`src/rtl/data_island_scheduler_pkg.sv`:
```
// Shared definitions for the HDMI data-island scheduler: period codes, preamble
// CTL pattern, packet length, FSM states and a saturating counter helper.
package data_island_scheduler_pkg;

    typedef enum logic [1:0] {
        PERIOD_CONTROL  = 2'd0,
        PERIOD_PREAMBLE = 2'd1,
        PERIOD_GUARD    = 2'd2,
        PERIOD_DATA     = 2'd3
    } period_e;

    localparam logic [3:0] CTL_PREAMBLE = 4'b1010;
    localparam int         PACKET_LEN   = 32;

    typedef enum logic [2:0] {
        ST_IDLE,
        ST_PREAMBLE,
        ST_LEAD_GUARD,
        ST_PACKET,
        ST_TRAIL_GUARD,
        ST_TAIL
    } state_e;

    function automatic logic [15:0] satInc16(input logic [15:0] value, input logic inc);
        return (inc && (value != 16'hFFFF)) ? value + 16'd1 : value;
    endfunction

endpackage

```
`src/rtl/data_island_scheduler_budget_check.sv`:
```
// Combinational blanking-budget test: does a whole new island (startFits) or one
// more packet plus its closing guard and tail (contFits) fit in the remaining blank?
module island_budget_check
    import data_island_scheduler_pkg::*;
#(
    parameter int PREAMBLE_LEN = 8,
    parameter int GUARD_LEN    = 2,
    parameter int TAIL_LEN     = 4
) (
    input  logic [11:0] blankRemaining_i,
    output logic        startFits_o,
    output logic        contFits_o
);

    localparam int START_BUDGET = PREAMBLE_LEN + 2 * GUARD_LEN + PACKET_LEN + TAIL_LEN;
    localparam int CONT_BUDGET  = PACKET_LEN + GUARD_LEN + TAIL_LEN;

    always_comb begin
        startFits_o = (blankRemaining_i > 12'(START_BUDGET));
        contFits_o  = (blankRemaining_i > 12'(CONT_BUDGET));
    end

endmodule

```
`src/rtl/data_island_scheduler.sv`:
```
// Data-island scheduler: places preamble, guard bands and 1..MAX_PACKETS HDMI packets
// inside blanking. Define DATA_ISLAND_STATS_EN to add saturating island/packet/defer counters.
module data_island_scheduler
    import data_island_scheduler_pkg::*;
#(
    parameter int MAX_PACKETS  = 18,
    parameter int PREAMBLE_LEN = 8,
    parameter int GUARD_LEN    = 2,
    parameter int TAIL_LEN     = 4
) (
    input  logic        clock,
    input  logic        resetN,
    input  logic        inBlank,
    input  logic [11:0] blankRemaining,
    input  logic        pktValid,
    output logic        pktReady,
    input  logic [23:0] pktHeader,
    input  logic [55:0] pktSubpacket0,
    input  logic [55:0] pktSubpacket1,
    input  logic [55:0] pktSubpacket2,
    input  logic [55:0] pktSubpacket3,
    output logic [1:0]  period,
    output logic [3:0]  ctl,
    output logic        isFirstPacketClock,
    output logic [23:0] header,
    output logic [55:0] subpacket0,
    output logic [55:0] subpacket1,
    output logic [55:0] subpacket2,
    output logic [55:0] subpacket3,
    output logic        islandOverrun
`ifdef DATA_ISLAND_STATS_EN
    ,
    output logic [15:0] islandCount,
    output logic [15:0] packetCount,
    output logic [15:0] deferCount
`endif
);

    localparam logic [7:0] PREAMBLE_LAST = 8'(PREAMBLE_LEN - 1);
    localparam logic [7:0] GUARD_LAST    = 8'(GUARD_LEN - 1);
    localparam logic [7:0] PACKET_LAST   = 8'(PACKET_LEN - 1);
    localparam logic [7:0] TAIL_LAST     = 8'(TAIL_LEN - 1);
    localparam logic [4:0] MAX_SENT      = 5'(MAX_PACKETS);

    state_e      state_q, state_d;
    logic [7:0]  count_q, count_d;
    logic [4:0]  sent_q, sent_d;
    logic [23:0] header_q;
    logic [55:0] subpacket0_q, subpacket1_q, subpacket2_q, subpacket3_q;
    logic        overrun_q;
    logic        startFits, contFits;
    logic        islandActive;

    island_budget_check #(
        .PREAMBLE_LEN (PREAMBLE_LEN),
        .GUARD_LEN    (GUARD_LEN),
        .TAIL_LEN     (TAIL_LEN)
    ) budgetCheck (
        .blankRemaining_i (blankRemaining),
        .startFits_o      (startFits),
        .contFits_o       (contFits)
    );

    // count_q times each phase; in ST_PACKET it is the 0..31 packet clock index.
    always_comb begin
        state_d            = state_q;
        count_d            = count_q;
        sent_d             = sent_q;
        pktReady           = 1'b0;
        period             = PERIOD_CONTROL;
        ctl                = '0;
        isFirstPacketClock = 1'b0;

        unique case (state_q)
            ST_IDLE: begin
                sent_d  = '0;
                count_d = '0;
                if (inBlank && pktValid && startFits) begin
                    state_d = ST_PREAMBLE;
                end
            end
            ST_PREAMBLE: begin
                period = PERIOD_PREAMBLE;
                ctl    = CTL_PREAMBLE;
                if (count_q == PREAMBLE_LAST) begin
                    state_d = ST_LEAD_GUARD;
                    count_d = '0;
                end else begin
                    count_d = count_q + 8'd1;
                end
            end
            ST_LEAD_GUARD: begin
                period = PERIOD_GUARD;
                if (count_q == GUARD_LAST) begin
                    pktReady = 1'b1;
                    state_d  = ST_PACKET;
                    count_d  = '0;
                end else begin
                    count_d = count_q + 8'd1;
                end
            end
            ST_PACKET: begin
                period             = PERIOD_DATA;
                isFirstPacketClock = (count_q == 8'd0);
                if (count_q == PACKET_LAST) begin
                    count_d = '0;
                    // Back-to-back continuation only if the next packet still fits in blanking.
                    if (pktValid && (sent_q < MAX_SENT) && inBlank && contFits) begin
                        pktReady = 1'b1;
                    end else begin
                        state_d = ST_TRAIL_GUARD;
                    end
                end else begin
                    count_d = count_q + 8'd1;
                end
            end
            ST_TRAIL_GUARD: begin
                period = PERIOD_GUARD;
                if (count_q == GUARD_LAST) begin
                    state_d = ST_TAIL;
                    count_d = '0;
                end else begin
                    count_d = count_q + 8'd1;
                end
            end
            ST_TAIL: begin
                if (count_q == TAIL_LAST) begin
                    state_d = ST_IDLE;
                    count_d = '0;
                end else begin
                    count_d = count_q + 8'd1;
                end
            end
            default: begin
                state_d = ST_IDLE;
                count_d = '0;
            end
        endcase

        if (pktReady) begin
            sent_d = sent_q + 5'd1;
        end
    end

    assign islandActive = (state_q == ST_PREAMBLE) || (state_q == ST_LEAD_GUARD) ||
                          (state_q == ST_PACKET)   || (state_q == ST_TRAIL_GUARD);

    always_ff @(posedge clock or negedge resetN) begin
        if (!resetN) begin
            state_q <= ST_IDLE;
            count_q <= '0;
            sent_q  <= '0;
        end else begin
            state_q <= state_d;
            count_q <= count_d;
            sent_q  <= sent_d;
        end
    end

    // Packet contents are captured on the accept clock and held until the next accept.
    always_ff @(posedge clock or negedge resetN) begin
        if (!resetN) begin
            header_q     <= '0;
            subpacket0_q <= '0;
            subpacket1_q <= '0;
            subpacket2_q <= '0;
            subpacket3_q <= '0;
        end else if (pktReady) begin
            header_q     <= pktHeader;
            subpacket0_q <= pktSubpacket0;
            subpacket1_q <= pktSubpacket1;
            subpacket2_q <= pktSubpacket2;
            subpacket3_q <= pktSubpacket3;
        end
    end

    // Losing blanking mid-island is flagged but never truncates the island.
    always_ff @(posedge clock or negedge resetN) begin
        if (!resetN) begin
            overrun_q <= 1'b0;
        end else if (islandActive && !inBlank) begin
            overrun_q <= 1'b1;
        end
    end

    assign header        = header_q;
    assign subpacket0    = subpacket0_q;
    assign subpacket1    = subpacket1_q;
    assign subpacket2    = subpacket2_q;
    assign subpacket3    = subpacket3_q;
    assign islandOverrun = overrun_q;

`ifdef DATA_ISLAND_STATS_EN
    logic        inBlank_q;
    logic        pktValid_q;
    logic        started_q;
    logic [15:0] islandCount_q, packetCount_q, deferCount_q;
    logic        islandStart;
    logic        blankEnd;

    assign islandStart = (state_q == ST_IDLE) && (state_d == ST_PREAMBLE);
    assign blankEnd    = inBlank_q && !inBlank;

    // A blank counts as deferred when it closes with a packet waiting and no island started in it.
    always_ff @(posedge clock or negedge resetN) begin
        if (!resetN) begin
            inBlank_q     <= 1'b0;
            pktValid_q    <= 1'b0;
            started_q     <= 1'b0;
            islandCount_q <= '0;
            packetCount_q <= '0;
            deferCount_q  <= '0;
        end else begin
            inBlank_q     <= inBlank;
            pktValid_q    <= pktValid;
            if (blankEnd) begin
                started_q <= islandStart;
            end else if (islandStart) begin
                started_q <= 1'b1;
            end
            islandCount_q <= satInc16(islandCount_q, islandStart);
            packetCount_q <= satInc16(packetCount_q, pktReady);
            deferCount_q  <= satInc16(deferCount_q, blankEnd && pktValid_q && !started_q);
        end
    end

    assign islandCount = islandCount_q;
    assign packetCount = packetCount_q;
    assign deferCount  = deferCount_q;
`endif

endmodule

```
`config.mk`:
```
export PLATFORM = ihp-sg13g2
export DESIGN_NAME = data_island_scheduler
export DESIGN_NICKNAME = d
export VERILOG_FILES = /design/src/rtl/data_island_scheduler_pkg.sv /design/src/rtl/data_island_scheduler_budget_check.sv /design/src/rtl/data_island_scheduler.sv
export SDC_FILE = /design/constraint.sdc
export NUM_CORES = 1
export LEC_CHECK = 0
export ABC_AREA = 1
export BUFFER_PORTS_ARGS = -buffer_cell sg13g2_buf_4
export CAP_MARGIN = 20
export CORE_ASPECT_RATIO = 1.4
export CORE_UTILIZATION = 40
export DETAILED_ROUTE_END_ITERATION = 6
export GPL_TIMING_DRIVEN = 0
export PLACE_DENSITY = 0.67
export RECOVER_POWER = 100
export SYNTH_ARGS = -nofsm -noshare
export SYNTH_HDL_FRONTEND = slang
export SYNTH_SLANG_ARGS = --single-unit
```
`constraint.sdc`:
```
create_clock -name clock -period 1.8 [get_ports clock]
set_clock_uncertainty 0.1 [all_clocks]
set_input_delay 0.18 -clock clock [delete_from_list [all_inputs] [get_ports clock]]
set_output_delay 0.18 -clock clock [all_outputs]
set_load 0.005 [all_outputs]
```
### Yosys cells after proc, flatten, opt, wreduce, memory -nomap -nowiden

Index checks and enable logic that the tools add are counted.

| word-level totals | value |
|---|---|
| output and inout bits | 257 |
| input port bits | 264 |
| word-level logic and storage cells | 67 |
| flip-flop bits (word level) | 265 |

| operators by class | value |
|---|---|
| mux-type cells | 22 |
| order comparisons | 3 |
| add/subtract/negate cells | 2 |
| reductions and logical operators | 15 |
| eq/ne operators | 16 |

Operators with widths:

| kind | number |
|---|---|
| two-way mux 8 bit | 4 |
| case mux 8 bit (4 select lines) | 1 |
| greater-than comparator 12 x 6 -> 1 bit (second input constant) | 2 |
| two-way mux 3 bit | 7 |
| case mux 3 bit (6 select lines) | 1 |
| inequality test 2 bit (second input constant) | 7 |
| two-way mux 5 bit | 2 |
| adder 8 x 1 -> 8 bit (second input constant) | 1 |
| equality test 8 x 1 -> 1 bit (second input constant) | 1 |
| equality test 8 x 2 -> 1 bit (second input constant) | 1 |
| equality test 8 x 3 -> 1 bit (second input constant) | 1 |
| equality test 8 x 5 -> 1 bit (second input constant) | 1 |
| zero test 8 bit | 1 |
| AND reduction 7 bit | 1 |
| equality test 3 x 2 -> 1 bit (second input constant) | 2 |
| equality test 3 bit (second input constant) | 2 |
| logical AND 1 bit | 6 |
| case mux 2 bit (3 select lines) | 1 |
| adder 5 x 1 -> 5 bit (second input constant) | 1 |
| < comparator 5 bit (second input constant) | 1 |
| two-way mux 1 bit | 4 |
| two-way mux 4 bit | 1 |
| equality test 3 x 1 -> 1 bit (second input constant) | 1 |
| zero test 3 bit | 1 |
| other kinds (5) | 7 |

### Longest topological paths before layout

Gate-level depths: netlist of the first run.

| logic depth | value |
|---|---|
| word-level depth | 8 |
| gate-level depth with buffers | 14 |
| gate-level depth less buffers | 10 |

### Cells and area by module

Synthesis of the first run repeated with hierarchy kept, for this count alone.

| unflattened totals | value |
|---|---|
| cells, all modules | 1,218 |
| area, all modules | 22,411.5 sq um |

By module, submodules not included:

| module | area each (sq um) | cells each | sequential area each (sq um) | times used |
|---|---|---|---|---|
| data_island_scheduler | 22,202.8 | 1,194 | 12,982.0 | 1 |
| island_budget_check | 208.7 | 24 | 0.0 | 1 |

### Least setup slack after synthesis of the first run

No wires, ideal clock.

| timing path | value |
|---|---|
| path kind | register to register |
| from | register state_q[0] |
| to | register header_q[23] (netlist: header[23]) |
| slack | 0.390 ns |
| path buffers | 4 |
| arrival | 1.184 ns |
| period minus slack after synthesis | 1.410 ns |
| required time | 1.574 ns |
| cell stages (with the launch flop) | 15 |
| setup time | 0.126 ns |
| cells stage by stage | dfrbpq_1 > buf_16 > inv_8 > nor2_2 > nand2_2 > nor2_2 > nand2_2 > a21oi_2 > nand2b_2 > nand2_2 > buf_16 > buf_16 > buf_16 > nand2_2 > o21ai_1 |

| between the ends | value |
|---|---|
| longest elaborated chain between the ends | 2 |
| elaborated cells on any way between the ends | 3 |
| those cells by class | eq/ne: 2; mux: 1 |

RTL lines:

| what | RTL line | RTL |
|---|---|---|
| start: declaration | data_island_scheduler.sv:45 | `state_e state_q, state_d;` |
| start signal: assignment | data_island_scheduler.sv:154 | `state_q <= state_d;` |
| equality test 3 x 2 -> 1 bit | data_island_scheduler.sv:74 | `unique case (state_q)` |
| case mux 1 bit (2 select lines) (*) | data_island_scheduler.sv:74 |  |
| end signal: assignment | data_island_scheduler.sv:169 | `header_q <= pktHeader;` |
| end: declaration | data_island_scheduler.sv:48 | `logic [23:0] header_q;` |

Mark *: on every way between the ends. The rest lies on a longest branch, timed or not.
A chain may end at the register's enable or synchronous reset.

### Final worst setup path of the first run

| timing path | value |
|---|---|
| from | register state_q[0] |
| to | register subpacket1_q[5] (netlist: subpacket1[5]) |

| between the ends | value |
|---|---|
| longest elaborated chain between the ends | 2 |
| elaborated cells on any way between the ends | 3 |
| those cells by class | eq/ne: 2; mux: 1 |

RTL lines:

| what | RTL line | RTL |
|---|---|---|
| equality test 3 x 2 -> 1 bit | data_island_scheduler.sv:74 |  |
| case mux 1 bit (2 select lines) (*) | data_island_scheduler.sv:74 |  |
| end signal: assignment | data_island_scheduler.sv:171 | `subpacket1_q <= pktSubpacket1;` |
| end: declaration | data_island_scheduler.sv:49 | `logic [55:0] subpacket0_q, subpacket1_q, subpacket2_q, subpacket3_q;` |

Marks and branches as above.

==> flow_summary.ini, run 1 <==
[run_status]
status = complete, but fails checks
violations = setup timing

[pwr]
netSwitchingPower_uw = 6360
pwr-share-seq = 0.489
p_int_uw = 19800
peakVddDrop_mv = 13.4
swShare = 0.243
power_leakage_uw = 1.58
power_density_mw_per_mm2 = 707
p_comb_frac = 0.301
power.share.clock = 0.210

[cells_and_area]
fin_area_sq_mm = 0.0370
diodes = 0
finish.net_count = 2436
drive_gt1_frac = 0.315
n_fill_cell = 2322
utilization = 0.670
syn_to_final_growth_pct = 64.2
fin_cells = 2178

[setup_path]
required_ns = 1.87
critPathKind = reg -> reg
max_stage_delay_ns = 0.22
worst-path-max-fanout = 8
cp_slowest_cell = dfrbpq_2
critPathCaptureType = register
crit_chain = inv_8 > nor2_2 > nand2_2 > nor2_2 > nand2_2 > a21oi_2 > buf_1 > nand2b_2 > nand2_2 > buf_16 > buf_16 > buf_16 > buf_2 > buf_16 > buf_2 > nand2_2 > o21ai_1
cp.arrival_ns = 1.88
worstSetupStartpointType = register

[sta]
hold_viol_final = 0
fanout_violations = 0
drv_slew = 0
finalWorstSetupSlack_ns = -0.0123
hold_slack_ns = 0.175
setup_viol = 2
worst_pin_slew_ns = 0.286
relSlewSlack = 0.886
fmax_ghz = 0.552
fin_crit_ns = 1.81
fin_crit_sh = 1.01
rsz0062_at_grt = yes

[placed_design]
place_area_sq_mm = 0.0308
finalWeightedCongestion = 0.601
port_buffers = 518
hpwl_mm = 50.1
placed_cells = 1839

[routing]
drtIter0Drc = 647
drt-total-wl_mm = 70.0
vias = 11800
drt-vias-per-instance = 5.41
dr.pass1.iters = 5
drc_errors = 0
post_drt_wl_per_cell_um = 32.1
antenna_left = 0

[clock_network]
cts_made_buffers = 43
tritoncts = built
cts.sinks = 265
clock_path_buffers = 3
htree_levels = 3
clk_pin_slew_ns = 0.03
clk_latency_ns = 0.31
clockRootBuffer = buf_8

[synth]
ys_ff_latch = 265
yosysTopAreaCellShare = 0.576
seq_area_frac_synth = 0.576
ys.flop_type = dfrbpq_1
synth_cell_type_count = 27
synth_top_area_cell = dfrbpq_1
synth_area_sq_mm = 0.0225
yosysWarningCount = 1
syn-mean-instance-area_sq_um = 18.5
syn_inst = 1221
yosys-top-cells-area = dfrbpq_1, nand2_2, o21ai_1, inv_1, buf_16

[floorplan]
dieArea_sq_mm = 0.0745
dieHeight_um = 316
die_x_um = 236
row_count = 73
initial_core_util = 0.408
tap_cells = 0
coreArea_sq_mm = 0.0552
io-pin-count = 521

[global_route]
grt_max_degree = 9
grt_pass1_wl_mm = 101
grt_use_total = 0.121
grt_overflow = 0
antenna_found_initial = 1
grt_pass1_vias = 12400

[flow_run]
cap_violations = 0

[worst_hold_path]
hold_class = reg -> reg
==> cells in the mapped netlist, drive strengths merged (2+ instances only) <==
| cell type | n |
|---|---|
| inv | 272 |
| nor2 | 30 |
| buf | 62 |
| a21oi | 7 |
| dfrbpq | 265 |
| a22oi | 2 |
| nor4 | 2 |
| nand4 | 4 |
| nor2b | 2 |
| o21ai | 252 |
| nand2 | 294 |
| nand3 | 11 |
| nor3 | 11 |
| nand2b | 3 |
==> kinds of logic (layout without fill, tap and decap cells) <==
group / count (synthesis) / after routing / share of synthesized area
AO/OA/AOI/OAI: 262 / 262 / 0.106
XOR/XNOR: 2 / 2 / 0.00129
flip-flops: 265 / 265 / 0.576
other: 1 / 2 / 0.000322
buffers and inverters: 334 / 1290 / 0.158
AND/OR/NAND/NOR: 357 / 357 / 0.159
==> worst max-delay path, delay by kind of cell (launching register included) <==
| kind | cells | cell delay, ns |
|---|---|---|
| simple gates | 7 | 0.45 |
| flops | 1 | 0.22 |
| buf+inv | 8 | 0.77 |
| compound gates | 2 | 0.14 |
==> path summary, 6_finish.rpt <==
| path | start | to | slack (ns) | cells after the start |
|---|---|---|---|---|
| setup / recovery | state_q[0] | subpacket1[5] | -0.01 | 17 |
| hold / removal | islandOverrun | islandOverrun | 0.17 | 2 |
| setup reg to reg | state_q[0] | subpacket1[5] | -0.01 | 17 |
| hold reg to reg | islandOverrun | islandOverrun | 0.17 | 2 |
| max in group asynchronous | resetN | subpacket1[40] | 0.42 | 5 |
| min in group asynchronous | resetN | subpacket1[51] | 0.29 | 2 |
==> repair_timing <==
item / CTS / global route
resized for setup: 57 / 30
setup endpoints to repair: 240 / 211
endpoints found under the hold margin: 248 / 1
setup buffers: 38 / 14
pin swaps: 8 / 7
hold buffers: 248 / 1
==> metrics by stage <==
step           setup WS (ns)  power (uW)  TNS (ns)
6_report             -0.0123       26200   -0.0168
4_1_cts              -0.0397       26900    -0.122
3_3_place_gp          -0.567       20600   -106.71
2_1_floorplan          0.390       15800         0
5_1_grt               -0.127       27300     -1.76
3_5_place_dp          -0.769       21000   -147.08
==> power by group through the flow <==
stage          logic, uW  registers, uW  clock network (uW)
4_1_cts             8480          12900                5530
3_5_place_dp        8050          12900                   0
2_1_floorplan       3030          12800                   0
5_1_grt             8520          13000                5740
3_3_place_gp        7720          12900                   0
6_report            7880          12800                5500
==> layout make-up <==
cell class                 instances  area [sq um]  area share
sequential                       265         13000       0.351
buffer                            60          2030      0.0547
timing repair buffer             907         12400       0.335
multi-input combinational        621          6030       0.163
clock inverter                     1          5.44    0.000147
tie                                2          14.5    0.000392
inverter                         272          1500      0.0404
clock buffer                      50          2070      0.0560
==> flip-flops by register name (all words and copies together) (netlist names) <==
signal / flops
islandOverrun: 1
sent_q: 5
subpacket2: 56
header: 24
subpacket1: 56
count_q: 8
subpacket3: 56
state_q: 3
subpacket0: 56
==> per-layer routing <==
| layer | wire length [um] | share of wire | global-route usage | vias to the layer above |
|---|---|---|---|---|
| Metal1 | - | - | - | 5852 |
| Metal2 | 37700 | 0.54 | 0.311 | 5630 |
| Metal3 | 29500 | 0.42 | 0.179 | 304 |
| Metal4 | 2790 | 0.040 | 0.00487 | 0 |
| Metal5 | 0 | 0 | 0 | - |
==> cell usage in the layout, fill, tap and decap left out <==
| cell | instances |
|---|---|
| o21ai_1 | 252 |
| a21o_1 | 1 |
| buf_16 | 76 |
| dfrbpq_2 | 4 |
| nor2_1 | 27 |
| nor3_2 | 2 |
| xnor2_1 | 1 |
| tielo | 2 |
| nor4_2 | 2 |
| buf_8 | 39 |
| inv_8 | 1 |
| nand2_1 | 48 |
| nor2_2 | 3 |
| nand2_2 | 246 |
| dfrbpq_1 | 261 |
| nand3_1 | 11 |
| buf_4 | 277 |
| buf_1 | 170 |
| a21oi_2 | 1 |
| inv_2 | 1 |
| nand2b_1 | 2 |
| nand4_1 | 4 |
| a22oi_1 | 2 |
| nand2b_2 | 1 |
| dlygate4sd2_1 | 172 |
| dlygate4sd3_1 | 249 |
| buf_2 | 34 |
| a21oi_1 | 6 |
| inv_1 | 271 |
| xor2_1 | 1 |
| nor2b_1 | 2 |
| nor3_1 | 9 |
(Power assumes the default switching activity.)
==> run 2, diff against run 1 <==
--- a/config.mk
+++ b/config.mk
@@ -6,13 +6,13 @@
 export NUM_CORES = 1
 export LEC_CHECK = 0
 export ABC_AREA = 1
+export ABC_CLOCK_PERIOD_IN_PS = 1800
 export BUFFER_PORTS_ARGS = -buffer_cell sg13g2_buf_4
 export CAP_MARGIN = 20
 export CORE_ASPECT_RATIO = 1.4
-export CORE_UTILIZATION = 40
+export CORE_UTILIZATION = 35
 export DETAILED_ROUTE_END_ITERATION = 6
 export GPL_TIMING_DRIVEN = 0
-export PLACE_DENSITY = 0.67
 export RECOVER_POWER = 100
 export SYNTH_ARGS = -nofsm -noshare
 export SYNTH_HDL_FRONTEND = slang
==> flow_summary.ini, run 2 (synthesis results as in run 1) <==
[floorplan]
dieHeight_um = 335
coreArea_sq_mm = 0.0639
io-pin-count = 521
row_count = 79
die_x_um = 250
dieArea_sq_mm = 0.0837
tap_cells = 0
initial_core_util = 0.353

[sta]
fmax_ghz = 0.574
hold_viol_final = 0
fanout_violations = 0
worst_pin_slew_ns = 0.307
rsz0062_at_grt = yes
fin_crit_ns = 1.74
relSlewSlack = 0.878
drv_slew = 0
setup_viol = 0
fin_crit_sh = 0.968
hold_slack_ns = 0.176
setup_tns_ns = 0
finalWorstSetupSlack_ns = 0.0576

[global_route]
antenna_found_initial = 1
grt_overflow = 0
grt_use_total = 0.105
grt_pass1_wl_mm = 98.3
grt_max_degree = 9
grt_pass1_vias = 12200

[worst_hold_path]
hp-start = islandOverrun
hold_path_end = islandOverrun
hold_class = reg -> reg
hold_depth = 2

[clock_network]
clk_pin_slew_ns = 0.02
cts.sinks = 265
clock_path_buffers = 3
clk_latency_ns = 0.26
cts_made_buffers = 43
clockRootBuffer = buf_16
tritoncts = built
htree_levels = 3

[placed_design]
preCtsSetupSlack_ns = -0.790
hpwl_mm = 50.8
place_area_sq_mm = 0.0308
finalWeightedCongestion = 0.611
port_buffers = 518

[setup_path]
critPathKind = reg -> out
worstSetupStartpointType = register
r2r_setup_slack_ns = 0.09
required_ns = 1.52
cp_slowest_cell = dfrbpq_2
r2r_start = state_q[0]
cp.arrival_ns = 1.46
worstRegToRegCells = 16
worst-path-max-fanout = 8
r2r-end = subpacket1[50]
crit_chain = buf_16 > inv_8 > nor2_2 > nand2_2 > nor2_2 > nand2_2 > a21oi_2 > nand2b_2 > nand2_2 > buf_16 > buf_16 > buf_16 > buf_16 > buf_16 > buf_8
max_stage_delay_ns = 0.20
critical-path-top-delay-family = buffers and inverters
critPathCaptureType = primary output
cp_num_buf_inv = 8
crit_top_cell = buf_16

[pwr]
netSwitchingPower_uw = 6270
p_int_uw = 20200
power_leakage_uw = 2.11
power_density_mw_per_mm2 = 714
power.share.clock = 0.224
pwr-share-seq = 0.481
peakVddDrop_mv = 12.7
swShare = 0.237
p_comb_frac = 0.295

[routing]
dr.pass1.iters = 4
wl_metal2_mm = 36.7
drt-total-wl_mm = 68.1
wl_metal3_mm = 28.4
metal4_length_mm = 2.95
drc_errors = 0
drt-vias-per-instance = 5.38
antenna_left = 0
vias = 11600
drtIter0Drc = 744
post_drt_wl_per_cell_um = 31.5

[cells_and_area]
drive_gt1_frac = 0.314
n_fill_cell = 3072
fin_area_sq_mm = 0.0371
utilization = 0.580
finish.net_count = 2422
syn_to_final_growth_pct = 64.4
diodes = 0
final_cell_mix = inv_1, buf_4, dfrbpq_1
final_common_cell = inv_1

[run_status]
status = completed

[flow_run]
cap_violations = 0
==> run 2: what timing repair did <==
action / CTS / global route
pin swaps: 4 / 3
setup buffers: 8 / 13
gates resized for setup: 25 / 40
hold buffers: 248 / 1
endpoints found under the hold margin: 248 / 1
setup endpoints to repair: 244 / 208
==> run 2: final cells by class <==
type / instances / area [sq um] / share of cell area
flip-flops and latches: 265 / 13000 / 0.350
repair buffers: 891 / 12200 / 0.329
multi-input cells: 621 / 6010 / 0.162
clock buffers: 50 / 2270 / 0.0612
plain buffers: 62 / 2100 / 0.0565
inverters: 272 / 1490 / 0.0403
tie cells: 2 / 14.5 / 0.000392
clock inverters: 1 / 5.44 / 0.000147
==> run 2: tightest hold or removal path, cell delays in order, from the launching register on <==
cell and delay, ns:
dfrbpq_1 0.17, inv_1 0.03, o21ai_1 0.04
==> run 2: through the flow <==
step	power [uW]	cells
2_1_floorplan	15800	1222
3_3_place_gp	20700	1740
3_5_place_dp	21000	1843
4_1_cts	27300	2150
5_1_grt	27600	2164
6_report	26500	2164
==> run 2: worst max path at each step <==
stage | start | to | slack [ns] | cells after the start
floorplan | state_q[0] | header[23] | 0.39 | 14
global placement | resetN | subpacket2[5] | -0.54 | 1
CTS | state_q[0] | pktReady | -0.08 | 15
finish | state_q[0] | pktReady | 0.06 | 15
global route | state_q[0] | pktReady | -0.08 | 15
detailed placement | state_q[0] | subpacket0[45] | -0.79 | 16
==> run 2: power by group through the flow <==
stage	clock, uW	combinational [uW]	sequential [uW]
2_1_floorplan	0	3030	12800
3_3_place_gp	0	7740	12900
3_5_place_dp	0	8090	12900
4_1_cts	5980	8460	12900
5_1_grt	6200	8480	13000
6_report	5930	7800	12700
==> run 2: layer usage <==
metal,share of wire,track usage
Metal2,0.54,0.272
Metal3,0.42,0.154
Metal4,0.043,0.00375
Metal5,0.00022,0
==> run 3, diff against run 2 <==
--- a/config.mk
+++ b/config.mk
@@ -6,11 +6,12 @@
 export NUM_CORES = 1
 export LEC_CHECK = 0
 export ABC_AREA = 1
-export ABC_CLOCK_PERIOD_IN_PS = 1800
+export ABC_CLOCK_PERIOD_IN_PS = 1700
 export BUFFER_PORTS_ARGS = -buffer_cell sg13g2_buf_4
 export CAP_MARGIN = 20
 export CORE_ASPECT_RATIO = 1.4
 export CORE_UTILIZATION = 35
+export CTS_CLUSTER_SIZE = 8
 export DETAILED_ROUTE_END_ITERATION = 6
 export GPL_TIMING_DRIVEN = 0
 export RECOVER_POWER = 100
==> constraint.sdc (replaced) <==
create_clock -name clock -period 1.7 [get_ports clock]
set_clock_uncertainty 0.1 [all_clocks]
set_input_delay 0.17 -clock clock [delete_from_list [all_inputs] [get_ports clock]]
set_output_delay 0.17 -clock clock [all_outputs]
set_load 0.005 [all_outputs]
==> flow_summary.ini, run 3 (synthesis results as in run 1) <==
[sta]
relSlewSlack = 0.898
rsz0062_at_grt = yes
hold_slack_ns = 0.176
fanout_violations = 0
worst_pin_slew_ns = 0.255
setup_tns_ns = 0
drv_slew = 0
setup_viol = 0
hold_viol_final = 0
fmax_ghz = 0.610
fin_crit_ns = 1.64
fin_crit_sh = 0.965

[setup_path]
r2r_setup_slack_ns = 0.08
critical_path_depth = 11
cp-endpoint = pktReady
cp_num_buf_inv = 6
max_stage_delay_ns = 0.19
required_ns = 1.43
critPathCaptureType = primary output
worstSetupStartpoint = count_q[1]
worst-path-max-fanout = 6
crit_top_cell = buf_16
worstSetupStartpointType = register
cp_slowest_cell = dfrbpq_2
critical-path-top-delay-family = simple AND/OR/NAND/NOR gates
crit_chain = nand2_2 > nor4_2 > buf_2 > nand2_2 > nand2b_2 > nand2_2 > buf_16 > buf_16 > buf_16 > buf_16 > buf_16
critPathKind = reg -> out
r2r_start = count_q[1]
r2r-end = subpacket2[11]
cp.arrival_ns = 1.37
worstRegToRegCells = 13

[floorplan]
dieHeight_um = 335
dieArea_sq_mm = 0.0837
tap_cells = 0
die_x_um = 250
io-pin-count = 521
row_count = 79
coreArea_sq_mm = 0.0639
initial_core_util = 0.353

[pwr]
power_leakage_uw = 2.08
power_density_mw_per_mm2 = 751
peakVddDrop_mv = 14.8

[routing]
post_drt_wl_per_cell_um = 31.6
drc_errors = 0
antenna_left = 0
drt-vias-per-instance = 5.39
vias = 11800
dr.pass1.iters = 5
drt-total-wl_mm = 68.9
drtIter0Drc = 697

[run_status]
status = completed

[clock_network]
clockRootBuffer = buf_16
cts_made_buffers = 43
clock_path_buffers = 3
cts.sinks = 265
clk_latency_ns = 0.26
htree_levels = 3
tritoncts = built
clk_pin_slew_ns = 0.02

[placed_design]
hpwl_mm = 50.8
finalWeightedCongestion = 0.611
port_buffers = 518

[cells_and_area]
ff_latch_area_sq_mm = 0.0130
diodes = 0
drive_gt1_frac = 0.320
multiInputGateArea_sq_mm = 0.00603
finish.net_count = 2442
final_common_cell = buf_4
final_cell_mix = buf_4, inv_1, dfrbpq_1
n_fill_cell = 3065
syn_to_final_growth_pct = 67.1

[worst_hold_path]
hold_class = reg -> reg

[global_route]
grt_overflow = 0
grt_max_degree = 9
grt_pass1_vias = 12400
grt_use_total = 0.106
grt_pass1_wl_mm = 99.6
antenna_found_initial = 1

[flow_run]
cap_violations = 0
[run 3: report_power, final]
group / internal (uW) / total, uW / switching [uW]
Combinational: 4690 / 8520 / 3820
Sequential: 12600 / 13500 / 913
Clock: 4270 / 6270 / 1990
[run 3: worst min-delay path by stage]
stage	start	endpoint	cells after the start
2_1_floorplan	inBlank	islandOverrun	1
3_3_place_gp	islandOverrun	islandOverrun	2
3_5_place_dp	islandOverrun	islandOverrun	2
4_1_cts	islandOverrun	islandOverrun	2
5_1_grt	islandOverrun	islandOverrun	2
6_report	islandOverrun	islandOverrun	2
[run 3: per-stage QoR]
step	total power [uW]	cells	setup WS (ns)	utilization	area, sq um
3_5_place_dp	22200	1843	-0.890	0.482	30800
3_3_place_gp	21900	1740	-0.632	0.470	30100
4_1_cts	29100	2192	-0.0158	0.591	37800
2_1_floorplan	16700	1222	0.290	-	22600
6_report	28300	2184	0.0594	0.590	37700
5_1_grt	29500	2184	-0.0574	0.590	37700
[run 3: final cells by class]
class	instances	share of cell area
Tie cell	2	0.000385
Sequential cell	265	0.345
Inverter	272	0.0397
Multi-Input combinational cell	621	0.160
Clock buffer	50	0.0602
Timing Repair Buffer	913	0.341
Clock inverter	1	0.000144
Buffer	60	0.0538
[run 3: worst min-delay path: stages (launching register included)]
cell and delay [ns]:
dfrbpq_1 0.17, inv_1 0.03, o21ai_1 0.04
[run 3: what timing repair did]
item	CTS	global route
gates resized for setup	62	84
setup buffers	54	11
hold buffers	249	0
endpoints found under the hold margin	249	0
pin swaps	7	5
endpoints found under the setup margin	252	238
[run 3: layer usage]
| layer | track usage | vias up | wire (um) |
|---|---|---|---|
| Metal5 | 0 | - | 0 |
| Metal4 | 0.00380 | 0 | 2800 |
| Metal3 | 0.156 | 317 | 28700 |
| Metal2 | 0.275 | 5583 | 37400 |
| Metal1 | - | 5876 | - |
